### config.mk
export PLATFORM = asap7
export DESIGN_NAME = unified_mem_arbiter
export DESIGN_NICKNAME = d
export VERILOG_FILES = /design/src/rtl/unified_mem_arbiter.sv
export SDC_FILE = /design/constraint.sdc
export NUM_CORES = 1
export LEC_CHECK = 0
export BUFFER_PORTS_ARGS = -buffer_cell BUFx3_ASAP7_75t_R
export CORE_ASPECT_RATIO = 0.8
export CORE_UTILIZATION = 47
export CORNER = WC
export DETAILED_ROUTE_END_ITERATION = 12
export GPL_TIMING_DRIVEN = 0
export PLACE_DENSITY = 0.81
export RECOVER_POWER = 25
export SLEW_MARGIN = 15
export SYNTH_ARGS = -nofsm -noshare
export SYNTH_HDL_FRONTEND = slang
export SYNTH_SLANG_ARGS = --single-unit
### constraint.sdc
# times in ps, capacitances in fF
create_clock -name clk -period 1020 [get_ports clk]
set_input_delay 204 -clock clk [delete_from_list [all_inputs] [get_ports clk]]
set_output_delay 204 -clock clk [all_outputs]
set_load 1 [all_outputs]
### src/rtl/unified_mem_arbiter.sv
// Arbiter sharing one single-ported memory between the fetch (I) and data (D) ports.
// Optional macro DATA_PRIORITY_EN: D wins every tie instead of round-robin.
module unified_mem_arbiter #(
  parameter int ADDR_LEN = 32,
  parameter int DATA_LEN = 32,
  parameter int TIMEOUT  = 255
) (
  input  logic                clk,
  input  logic                rst,
  input  logic                i_req,
  input  logic [ADDR_LEN-1:0] i_addr,
  output logic [DATA_LEN-1:0] i_rdata,
  output logic                i_ready,
  input  logic                d_req,
  input  logic                d_we,
  input  logic [ADDR_LEN-1:0] d_addr,
  input  logic [DATA_LEN-1:0] d_wdata,
  output logic [DATA_LEN-1:0] d_rdata,
  output logic                d_ready,
  output logic                mem_req,
  output logic                mem_we,
  output logic [ADDR_LEN-1:0] mem_addr,
  output logic [DATA_LEN-1:0] mem_wdata,
  input  logic [DATA_LEN-1:0] mem_rdata,
  input  logic                mem_ready,
  output logic                bus_err
);

  localparam int              CNT_W    = (TIMEOUT > 1) ? $clog2(TIMEOUT) : 1;
  localparam bit              WD_EN    = (TIMEOUT != 0);
  localparam logic [CNT_W-1:0] CNT_LAST = CNT_W'((TIMEOUT > 0) ? TIMEOUT - 1 : 0);

  typedef enum logic [1:0] {IDLE, BUSY_I, BUSY_D} state_t;

  state_t              state_q, state_d;
  logic                last_grant_q, last_grant_d;  // 1 = D was granted last
  logic [CNT_W-1:0]    cnt_q, cnt_d;
  logic                mem_req_q, mem_req_d;
  logic                mem_we_q, mem_we_d;
  logic [ADDR_LEN-1:0] mem_addr_q, mem_addr_d;
  logic [DATA_LEN-1:0] mem_wdata_q, mem_wdata_d;
  logic [DATA_LEN-1:0] i_rdata_q, i_rdata_d;
  logic [DATA_LEN-1:0] d_rdata_q, d_rdata_d;
  logic                i_ready_q, i_ready_d;
  logic                d_ready_q, d_ready_d;
  logic                bus_err_q, bus_err_d;
  logic                i_elig, d_elig, pick_d, busy_d;

  always_ff @(posedge clk or posedge rst) begin
    if (rst) begin
      state_q      <= IDLE;
      last_grant_q <= 1'b1;
      cnt_q        <= '0;
      mem_req_q    <= 1'b0;
      mem_we_q     <= 1'b0;
      mem_addr_q   <= '0;
      mem_wdata_q  <= '0;
      i_rdata_q    <= '0;
      d_rdata_q    <= '0;
      i_ready_q    <= 1'b0;
      d_ready_q    <= 1'b0;
      bus_err_q    <= 1'b0;
    end else begin
      state_q      <= state_d;
      last_grant_q <= last_grant_d;
      cnt_q        <= cnt_d;
      mem_req_q    <= mem_req_d;
      mem_we_q     <= mem_we_d;
      mem_addr_q   <= mem_addr_d;
      mem_wdata_q  <= mem_wdata_d;
      i_rdata_q    <= i_rdata_d;
      d_rdata_q    <= d_rdata_d;
      i_ready_q    <= i_ready_d;
      d_ready_q    <= d_ready_d;
      bus_err_q    <= bus_err_d;
    end
  end

  always_comb begin
    state_d      = state_q;
    last_grant_d = last_grant_q;
    cnt_d        = cnt_q;
    mem_req_d    = mem_req_q;
    mem_we_d     = mem_we_q;
    mem_addr_d   = mem_addr_q;
    mem_wdata_d  = mem_wdata_q;
    i_rdata_d    = i_rdata_q;
    d_rdata_d    = d_rdata_q;
    i_ready_d    = 1'b0;
    d_ready_d    = 1'b0;
    bus_err_d    = 1'b0;
    busy_d       = (state_q == BUSY_D);

    // A port still showing its ready pulse is masked so a held req is not re-served.
    i_elig = i_req && !i_ready_q;
    d_elig = d_req && !d_ready_q;
`ifdef DATA_PRIORITY_EN
    pick_d = d_elig;
`else
    pick_d = d_elig && (!i_elig || !last_grant_q);
`endif

    case (state_q)
      IDLE: begin
        if (i_elig || d_elig) begin
          mem_req_d = 1'b1;
          cnt_d     = '0;
          if (pick_d) begin
            state_d      = BUSY_D;
            mem_we_d     = d_we;
            mem_addr_d   = d_addr;
            mem_wdata_d  = d_wdata;
            last_grant_d = 1'b1;
          end else begin
            state_d      = BUSY_I;
            mem_we_d     = 1'b0;
            mem_addr_d   = i_addr;
            last_grant_d = 1'b0;
          end
        end
      end
      BUSY_I, BUSY_D: begin
        if (mem_ready) begin
          mem_req_d = 1'b0;
          mem_we_d  = 1'b0;
          state_d   = IDLE;
          if (busy_d) begin
            d_ready_d = 1'b1;
            if (!mem_we_q) d_rdata_d = mem_rdata;
          end else begin
            i_ready_d = 1'b1;
            i_rdata_d = mem_rdata;
          end
        end else if (WD_EN && (cnt_q == CNT_LAST)) begin
          // Watchdog abort: complete the access with an error and a zero result.
          mem_req_d = 1'b0;
          mem_we_d  = 1'b0;
          bus_err_d = 1'b1;
          state_d   = IDLE;
          if (busy_d) begin
            d_ready_d = 1'b1;
            d_rdata_d = '0;
          end else begin
            i_ready_d = 1'b1;
            i_rdata_d = '0;
          end
        end else if (WD_EN) begin
          cnt_d = cnt_q + 1'b1;
        end
      end
      default: state_d = IDLE;
    endcase
  end

  assign i_rdata   = i_rdata_q;
  assign i_ready   = i_ready_q;
  assign d_rdata   = d_rdata_q;
  assign d_ready   = d_ready_q;
  assign mem_req   = mem_req_q;
  assign mem_we    = mem_we_q;
  assign mem_addr  = mem_addr_q;
  assign mem_wdata = mem_wdata_q;
  assign bus_err   = bus_err_q;

endmodule
* Word-level counts from Yosys, hierarchy flattened *
Cells that the tools add are included.

storage, ports and cells
  register bits after elaboration = 144
  output and inout bits = 133
  word-level logic and storage cells = 80

cells by class
  $add $sub $neg = 1
  equality and inequality tests = 8
  mux-type cells = 38
  bitwise logic cells = 1
  reduce and logical (&&, ||, !) cells = 20

operator list
  cell                                            number
  two-way mux 32 bit                              10
  two-way mux 8 bit                               3
  two-way mux 1 bit                               17
  one-hot mux 8 bit (2 select lines)              1
  AND reduction 3 bit                             3
  adder 8 x 1 -> 8 bit (second input constant)    1
  == test 8 bit (second input constant)           1
  two-way mux 2 bit                               4
  inequality test 2 bit (second input constant)   4
  AND reduction 4 bit                             2
  logical NOT 1 bit                               4
  one-hot mux 1 bit (2 select lines)              2
  one-hot mux 2 bit (2 select lines)              1
  AND reduction 2 bit                             2
  nonzero test 2 bit                              2
  logical AND 1 bit                               3
  inequality test 3 bit (second input constant)   1
  == test 2 x 1 -> 1 bit (second input constant)  1
  == test 2 bit (second input constant)           1
  logical NOT 2 bit                               1
  logical OR 1 bit                                2
  OR reduction 2 bit                              1
  inverter 1 bit                                  1

* Longest topological paths before layout *
Gate-level depths: netlist of the first run.

  depth in word-level cells = 8
  mapped depth = 7
  mapped depth without buffers = 4

* Worst setup path after synthesis of the first run *
No wires, ideal clock.

  path kind = input to register
  start = input port i_req
  end = register mem_wdata_q[0], in the netlist mem_wdata[0]
  setup time = 34.1 ps
  arrival time = 433.6 ps
  required time = 985.9 ps
  setup slack = 552.3 ps
  stages = 6
  cells stage by stage = AND2x2 > AO21x1 > BUFx2 > NOR2x1 > BUFx2 > OA21x2

between the ends
  word-level cells in the longest chain between the ends = 5
  elaborated cells on any way between the ends = 6
  classes of those cells = reduce/logical (6)

RTL lines
  element                          line  text
  start: declaration               10    input logic i_req,
  logical AND 1 bit *              95    i_elig = i_req && !i_ready_q;
  logical NOT 1 bit                100   pick_d = d_elig && (!i_elig || !last_grant_q);
  logical OR 1 bit                 100
  logical AND 1 bit                100
  AND reduction 3 bit (no line) *  n/a
  end signal: assignment           70    mem_wdata_q <= mem_wdata_d;
  end: declaration                 41    logic [DATA_LEN-1:0] mem_wdata_q, mem_wdata_d;

Mark *: on every way between the ends. The rest lies on a longest branch, timed or not.
A chain may end at the register's enable or synchronous reset.

==> results.json, run 1 <==
{
  "critPathBufInv": 4,
  "gp_congestion": 0.566,
  "grt_remaining_overflow": 0,
  "numClockSinks": 144,
  "setup_viol": 0,
  "final_layout_size_suffix_gt1_frac": 0.486,
  "synth_flop_cell": "DFFASRHQNx1",
  "fmax_mhz": 1780,
  "core_area_sq_um": 213,
  "root_buffer": "BUFx4",
  "dr_total_vias": 8051,
  "top_layer": "M5",
  "cts_made_buffers": 17,
  "cts_max_path_buffers": 2,
  "pwr-share-comb": 0.503,
  "synthCells": 719,
  "finClkSkew_ps": 7.89,
  "hold_class": "reg -> reg",
  "insertion_delay_ps": 122,
  "placed_cell_area_sq_um": 136,
  "p_sw_frac": 0.328,
  "cts_hold_buf": 0,
  "fp.dieH_um": 15.2,
  "placementRows": 48,
  "seqPwrFrac": 0.332,
  "leakagePower_nw": 1450,
  "yosysWarnings": 1,
  "synth_commonest_cells": "146 x INVx1, 144 x DFFASRHQNx1, 78 x BUFx2",
  "grt_max_degree": 49,
  "die_x_um": 18.5,
  "syn_avg_cell_area_sq_um": 0.142,
  "ys_seq_elements": 144,
  "layout_worst_path_cycle_share": 0.549,
  "viasPerCell": 6.39,
  "first_global_vias": 7679,
  "synth_area_leaders": "DFFASRHQNx1 53%, AO32x1 7.5%, OA21x2 6.5%",
  "violations": "max-slew violations",
  "tns_ps": 0,
  "wl_per_cell_um": 1.97,
  "critPathRequiredTime_ps": 1160,
  "grt_pass1_wl_um": 3900,
  "hpwlAfterDp_um": 1910,
  "ys_seq_area_frac": 0.534,
  "cts_tree": "done",
  "wl_m2_um": 888,
  "cts_resized": 0,
  "start_util": 0.480,
  "hold_violations": 0,
  "ys_types": 25,
  "cpMostUsedCell": "BUFx2",
  "start_kind": "input pin",
  "path_cells": "BUFx2 -> INVx1 -> BUFx2 -> BUFx16f",
  "synth_area_sq_um": 102,
  "layout_min_cycle_time_ps": 560,
  "htree_levels": 4,
  "grt_util_all_layers": 0.108,
  "power_density_nw_per_um2": 5270,
  "max_slew_margin": -0.226,
  "drtIter0Drc": 228,
  "cts_setup_buffers": 0,
  "intPower_mw": 0.496,
  "drcViolationCount": 0,
  "worst_slew_pin_slew_ps": 392,
  "slowest_stage": "BUFx2",
  "status": "complete, but fails checks",
  "path_clk_slew_ps": 24,
  "die_area_sq_um": 281,
  "irDropWorstVdd_uv": 3030,
  "p_sw_mw": 0.243,
  "worstPathArrival_ps": 700,
  "wl_m3_um": 1100,
  "crit_path_end_kind": "async pin",
  "synthArstFlopShare": 1.00,
  "path_max_fanout": 38,
  "finalPower_mw": 0.741,
  "syn_to_final_growth_pct": 37.6,
  "max_stage_delay_ps": 188,
  "first_pass_iters": 4,
  "worstSetupPathType": "in -> async",
  "wl_m4_um": 345,
  "critPathTopFamily": "buffers and inverters",
  "power_frac_clock": 0.165,
  "wl_um": 2490,
  "final_nets": 1284,
  "drv_cap": 0,
  "numPortBuffers": 266,
  "synth_top_area_cell": "DFFASRHQNx1",
  "ioPinCount": 267,
  "synth_top_area_frac": 0.534,
  "post-synth-top-count-cell": "INVx1",
  "slew_violations": 81,
  "antennaDiodeCount": 0,
  "ant_nets": 0,
  "fin_area_sq_um": 141,
  "rsz0062_at_grt": "false"
}
-- power groups by stage --
stage | Sequential, mW | Clock [mW] | Combinational, mW
6_report | 0.246 | 0.123 | 0.373
5_1_grt | 0.249 | 0.128 | 0.393
2_1_floorplan | 0.246 | 0 | 0.247
3_3_place_gp | 0.248 | 0 | 0.369
4_1_cts | 0.246 | 0.124 | 0.375
3_5_place_dp | 0.249 | 0 | 0.374
-- cells in the final DEF, fill, tap and decap left out, types with 4 or more instances in the layout --
master       synthesis  final
DFFASRHQNx1        144    144
OA211x2             34     34
AND2x2               8      8
AO32x1              66     66
AOI21x1              4      4
BUFx10               0     17
AND3x1               5      5
TIEHIx1              1    144
OA21x2              65     65
INVx1              146    146
NOR2x1               4      4
BUFx2               78     82
BUFx3               32    297
NAND2x1             38     38
INVx4                0      4
OR5x2                4      4
OR2x2               33     33
AO21x1              41     41
BUFx6f               4      4
-- area by class of cell --
class / count / area [sq um]
plain buffers: 114 / 9.07
clock buffers: 20 / 3.82
clock inverters: 12 / 1.82
fillers: 1171 / 72.1
inverters: 146 / 6.39
multi-input cells: 314 / 32.1
flip-flops and latches: 144 / 54.6
well taps: 96 / 2.80
tie cells: 144 / 6.30
repair buffers: 269 / 23.7
-- registers in the layout (all words and copies together) (netlist names), 2 cells and up --
signal / flops
cnt_q: 8
state_q: 2
mem_wdata: 32
d_rdata: 32
i_rdata: 32
mem_addr: 32
-- cells by family after synthesis --
logic type,synth area share
AND/OR/NAND/NOR,0.0863
AO/OA/AOI/OAI,0.223
buffers and inverters,0.151
other,0.000428
flip-flops,0.534
XOR/XNOR,0.00471
-- final timing paths --
| kind | startpoint | endpoint | slack (ps) | cells after the start |
|---|---|---|---|---|
| worst max register to register | cnt_q[2] | i_rdata[26] | 545 | 7 |
| max in group clk | d_ready | d_ready | 534 | 2 |
| min in group asynchronous | rst | mem_wdata[28] | 189 | 2 |
| worst min register to register | mem_addr[30] | mem_addr[30] | 103 | 2 |
| worst max-delay path | rst | d_rdata[4] | 460 | 4 |
| worst min-delay path | mem_addr[30] | mem_addr[30] | 103 | 2 |
-- per-stage QoR --
stage | hold slack [ps] | util | std cells | setup slack, ps
after floorplan | 99.0 | - | 862 | 377
after global placement | 102 | 0.632 | 1224 | 221
after detailed placement | 103 | 0.638 | 1227 | 482
after CTS | 93.7 | 0.664 | 1259 | 530
after global routing | 105 | 0.661 | 1259 | 432
final | 103 | 0.661 | 1259 | 460
-- layer usage --
layer  GRT usage  vias to the layer above
M7             0                        -
M6             0                        0
M5        0.0412                        0
M4        0.0506                      162
M3         0.195                      612
M2         0.250                     4245
M1             -                     3032
-- worst register-to-register path: cells and delay by family, from the launching register on --
family	cells	stage delay, ps
flip-flops	1	111
AND/OR/NAND/NOR	2	147
buffers and inverters	3	105
AO/OA/AOI/OAI	2	103
No activity file was read; power rests on OpenSTA's default activity.
==> run 2: changes to the inputs <==
--- a/config.mk
+++ b/config.mk
@@ -7,11 +7,11 @@
 export LEC_CHECK = 0
 export BUFFER_PORTS_ARGS = -buffer_cell BUFx3_ASAP7_75t_R
 export CORE_ASPECT_RATIO = 0.8
-export CORE_UTILIZATION = 47
+export CORE_UTILIZATION = 52
 export CORNER = WC
 export DETAILED_ROUTE_END_ITERATION = 12
 export GPL_TIMING_DRIVEN = 0
-export PLACE_DENSITY = 0.81
+export PLACE_DENSITY = 0.85
 export RECOVER_POWER = 25
 export SLEW_MARGIN = 15
 export SYNTH_ARGS = -nofsm -noshare
==> constraint.sdc (replaced) <==
# times in ps, capacitances in fF
create_clock -name clk -period 580 [get_ports clk]
set_input_delay 116 -clock clk [delete_from_list [all_inputs] [get_ports clk]]
set_output_delay 116 -clock clk [all_outputs]
set_load 1 [all_outputs]
==> run 2 against run 1 <==
The run still ends with max-slew violations unresolved. Cell area up 0.64%. First-iteration DRC count increased by 19%. Total power increased by 77%. Die area shrank 8.5%. Routed wire length down 0.68%. Critical path type is now reg -> reg. Critical endpoint is now d_rdata[20]. Largest power group unchanged.
==> results.json, run 2 (synthesis results as in run 1) <==
{
  "hold_class": "in -> reg",
  "syn_to_final_growth_pct": 38.5,
  "cts_max_path_buffers": 2,
  "slew_violations": 48,
  "fp.dieH_um": 14.5,
  "insertion_delay_ps": 124,
  "worst_slew_pin_slew_ps": 336,
  "die_x_um": 17.7,
  "cts_made_buffers": 17,
  "core_area_sq_um": 194,
  "placementRows": 46,
  "finClkSkew_ps": 8.83,
  "p_sw_frac": 0.332,
  "dp.cells": 1223,
  "worstPathArrival_ps": 590,
  "ioPinCount": 267,
  "grt_remaining_overflow": 0,
  "min_from": "d_we",
  "htree_levels": 4,
  "start_kind": "register",
  "drcViolationCount": 0,
  "finalPower_mw": 1.31,
  "reg2reg_from": "cnt_q[2]",
  "dr_total_vias": 8242,
  "leakagePower_nw": 1450,
  "tns_ps": 0,
  "first_pass_iters": 4,
  "numPortBuffers": 266,
  "path_max_fanout": 10,
  "seqPwrFrac": 0.330,
  "power_density_nw_per_um2": 9250,
  "final_cell_mix": "297 x BUFx3, 146 x INVx1, 144 x DFFASRHQNx1, 144 x TIEHIx1, 82 x BUFx2",
  "path_clk_slew_ps": 24,
  "final_cells": 1256,
  "grt_pass1_wl_um": 3910,
  "max_stage_delay_ps": 112,
  "intPower_mw": 0.873,
  "drv_cap": 0,
  "cts_tree": "done",
  "rsz0062_at_grt": "false",
  "irDropWorstVdd_uv": 4550,
  "p_sw_mw": 0.434,
  "layout_worst_path_cycle_share": 0.823,
  "first_global_vias": 7648,
  "path_cells": "OR4x1 -> OR5x2 -> AO21x1 -> BUFx3 -> AO32x1 -> BUFx2",
  "grt_max_degree": 48,
  "fmax_mhz": 2100,
  "viasPerCell": 6.56,
  "final_layout_size_suffix_gt1_frac": 0.486,
  "hpwlAfterDp_um": 1870,
  "layout_min_cycle_time_ps": 477,
  "slowest_stage": "DFFASRHQNx1",
  "grt_util_all_layers": 0.118,
  "status": "complete, but fails checks",
  "pre_cts_slack_ps": 116,
  "power_frac_clock": 0.168,
  "crit_path_end_kind": "register",
  "hold_violations": 0,
  "cts_resized": 0,
  "multi_input_area_sq_um": 32.1,
  "setup_slack_ps": 103,
  "numClockSinks": 144,
  "setup_viol": 0,
  "startpoint": "cnt_q[2]",
  "worstSetupPathType": "reg -> reg",
  "start_util": 0.527,
  "pwr-share-comb": 0.502,
  "drtIter0Drc": 271,
  "root_buffer": "BUFx4",
  "final_nets": 1285,
  "max_slew_margin": -0.0496,
  "ant_nets": 0,
  "gp_congestion": 0.558,
  "wl_um": 2470,
  "die_area_sq_um": 257,
  "register_area_sq_um": 54.6,
  "fill_cells": 978,
  "antennaDiodeCount": 0,
  "wl_per_cell_um": 1.97,
  "critPathRequiredTime_ps": 693,
  "final_common_cell": "BUFx3",
  "ff2ff_setup_slack_ps": 103,
  "violations": "max-slew violations"
}
-- run 2: final timing paths --
path	endpoint	cells after the start
setup / recovery	d_rdata[20]	6
hold / removal	mem_we	3
setup reg to reg	d_rdata[20]	6
hold reg to reg	mem_addr[28]	2
max in group asynchronous	d_rdata[3]	5
min in group asynchronous	mem_wdata[30]	3
-- run 2: layout make-up --
class / count / share of cell area
buffer: 114 / 0.0641
clock buffer: 19 / 0.0263
clock inverter: 13 / 0.0203
inverter: 146 / 0.0451
multi-input combinational: 314 / 0.227
sequential: 144 / 0.386
tap: 92 / 0.0190
tie: 144 / 0.0445
timing repair buffer: 270 / 0.168
-- run 2: metal layers --
layer | routed length (um) | GRT usage | up-vias
M1 | - | - | 3034
M2 | 844 | 0.270 | 4318
M3 | 1110 | 0.214 | 718
M4 | 356 | 0.0522 | 172
M5 | 163 | 0.0477 | 0
M6 | 0 | 0 | 0
M7 | 0 | 0 | -
-- run 2: per-stage QoR --
step | hold WS (ps) | area (sq um) | util
3_5_place_dp | 103 | 136 | 0.699
2_1_floorplan | 99.0 | 108 | -
3_3_place_gp | 102 | 134 | 0.693
5_1_grt | 35.6 | 142 | 0.730
6_report | 44.7 | 142 | 0.730
4_1_cts | 1.26 | 142 | 0.733
-- run 2: repair_timing --
| action | 4_1_cts | 5_1_grt |
|---|---|---|
| setup endpoints to repair | 0 | 0 |
| setup buffers | 0 | 0 |
| hold endpoints to repair | 0 | 17 |
| hold buffers | 0 | 1 |
-- run 2: power groups by stage --
stage | Clock (mW) | Sequential [mW] | Combinational (mW)
after floorplan | 0 | 0.431 | 0.434
after global placement | 0 | 0.436 | 0.647
after detailed placement | 0 | 0.437 | 0.656
after CTS | 0.222 | 0.432 | 0.659
after global routing | 0.231 | 0.438 | 0.689
final | 0.220 | 0.432 | 0.656
-- run 2: critical path: cells and delay by family (launching register included) --
kind	cells	cell delay, ps
simple gates	2	168
flops	1	112
compound gates	2	105
buf+inv	2	79
==> run 3: changes to the inputs <==
==> constraint.sdc (replaced) <==
# times in ps, capacitances in fF
create_clock -name clk -period 490 [get_ports clk]
set_input_delay 98 -clock clk [delete_from_list [all_inputs] [get_ports clk]]
set_output_delay 98 -clock clk [all_outputs]
set_load 1 [all_outputs]
==> run 3 against run 2 <==
The flow still finishes with violations (max-slew violations). Hold slack got worse by 20 ps. Routed wire length rose by 1.3%. Sequential power increased by 19%. Worst setup slack worse by 85 ps. Non-clock buffer count fell by 1. Count of clock-buffer cells in the layout decreased by 1. Largest cell class unchanged.
==> results.json, run 3 (synthesis results as in run 1) <==
{
  "ff2ff_setup_slack_ps": 18,
  "gp_congestion": 0.590,
  "layout_worst_path_cycle_share": 0.963,
  "first_pass_iters": 4,
  "final_common_cell": "BUFx3",
  "numClockSinks": 144,
  "slew_violations": 38,
  "cts_resized": 0,
  "start_util": 0.527,
  "first_global_vias": 7625,
  "violations": "max-slew violations",
  "cts_made_buffers": 17,
  "ant_nets": 0,
  "worstPathArrival_ps": 587,
  "m4_usage": 0.0546,
  "final_cells": 1255,
  "r2r_end": "i_rdata[13]",
  "core_area_sq_um": 194,
  "insertion_delay_ps": 124,
  "final_nets": 1284,
  "fin_util": 0.725,
  "reg2reg_from": "cnt_q[3]",
  "irDropWorstVdd_uv": 5230,
  "start_kind": "register",
  "wl_um": 2500,
  "final_cell_mix": "298 x BUFx3, 146 x INVx1, 144 x DFFASRHQNx1, 144 x TIEHIx1, 80 x BUFx2",
  "htree_levels": 4,
  "fp.dieH_um": 14.5,
  "dp.cells": 1222,
  "slowest_stage": "DFFASRHQNx1",
  "placementRows": 46,
  "path_clk_slew_ps": 24,
  "drcViolationCount": 0,
  "cts_tree": "done",
  "path_cells": "OR4x1 -> OR4x1 -> BUFx6f -> AO21x2 -> BUFx6f -> AO32x1 -> BUFx3",
  "hpwlAfterDp_um": 1900,
  "m3_usage": 0.224,
  "hold_violations": 0,
  "antennaDiodeCount": 0,
  "numPortBuffers": 266,
  "worst_slew_pin_slew_ps": 525,
  "reg2reg_depth": 7,
  "wl_per_cell_um": 1.99,
  "dr_total_vias": 8286,
  "setup_viol": 0,
  "worstSetupPathType": "reg -> reg",
  "grt_pass1_wl_um": 3890,
  "tns_ps": 0,
  "max_slew_margin": -0.640,
  "status": "complete, but fails checks",
  "min_from": "d_we",
  "die_area_sq_um": 257,
  "power_density_nw_per_um2": 11000,
  "finClkSkew_ps": 8.44,
  "layout_min_cycle_time_ps": 472,
  "min_to": "mem_we",
  "grt_remaining_overflow": 0,
  "grt_max_degree": 56,
  "ioPinCount": 267,
  "crit_path_end_kind": "register",
  "rsz0062_at_grt": "false",
  "grt_util_all_layers": 0.117,
  "root_buffer": "BUFx4",
  "grt_use_m2": 0.261,
  "drtIter0Drc": 177,
  "critPathRequiredTime_ps": 605,
  "hold_class": "in -> reg",
  "path_max_fanout": 10,
  "cts_max_path_buffers": 2,
  "hold_depth": 3,
  "leakagePower_nw": 1450,
  "final_layout_size_suffix_gt1_frac": 0.486,
  "syn_to_final_growth_pct": 37.5,
  "busiest_layer": "M2",
  "max_stage_delay_ps": 112,
  "viasPerCell": 6.60,
  "drv_cap": 0,
  "fmax_mhz": 2120,
  "die_x_um": 17.7
}
run 3: critical path: cells and delay by family, from the launching register on:
kind            cells  cell delay, ps
compound gates      2             102
flops               1             112
buf+inv             3             104
simple gates        2             142
run 3: metal layers:
layer	share of wire	wire (um)
M7	0	0
M2	0.33	833
M5	0.056	140
M3	0.47	1180
M4	0.14	348
M6	0	0
run 3: worst max path at each step:
| stage | cells past startpoint | end | slack (ps) | startpoint |
|---|---|---|---|---|
| 3_5_place_dp | 7 | i_rdata[15] | 29 | cnt_q[2] |
| 3_3_place_gp | 2 | last_grant_q | -7 | rst |
| 4_1_cts | 7 | i_rdata[13] | 22 | cnt_q[3] |
| 2_1_floorplan | 7 | i_rdata[0] | 53 | cnt_q[3] |
| 5_1_grt | 7 | i_rdata[13] | 11 | cnt_q[2] |
| 6_report | 7 | i_rdata[13] | 18 | cnt_q[3] |
run 3: what timing repair did:
item | 4_1_cts | 5_1_grt
endpoints found under the setup margin | 0 | 0
endpoints found under the hold margin | 35 | 0
hold buffers | 1 | 0
setup buffers | 0 | 0
run 3: layout make-up:
class | count | area (sq um)
flip-flops and latches | 144 | 54.6
fillers | 1021 | 53.3
multi-input cells | 314 | 32.1
repair buffers | 269 | 23.9
plain buffers | 114 | 9.07
inverters | 146 | 6.39
tie cells | 144 | 6.30
clock buffers | 18 | 3.54
well taps | 92 | 2.68
clock inverters | 14 | 1.97
run 3: report_power, final:
part           internal, mW  switching, mW  leakage, nW
logic                 0.441          0.334         1010
clock network         0.134          0.123         99.8
registers             0.454         0.0574          346
run 3: through the flow:
stage	area, sq um	hold slack (ps)	power (mW)	setup WS [ps]
after floorplan	108	99.0	1.02	53.1
after global placement	134	102	1.28	-7.19
after detailed placement	135	103	1.29	29.4
after CTS	141	14.4	1.55	22.4
after global routing	140	17.1	1.60	10.7
final	140	25.1	1.54	18.1
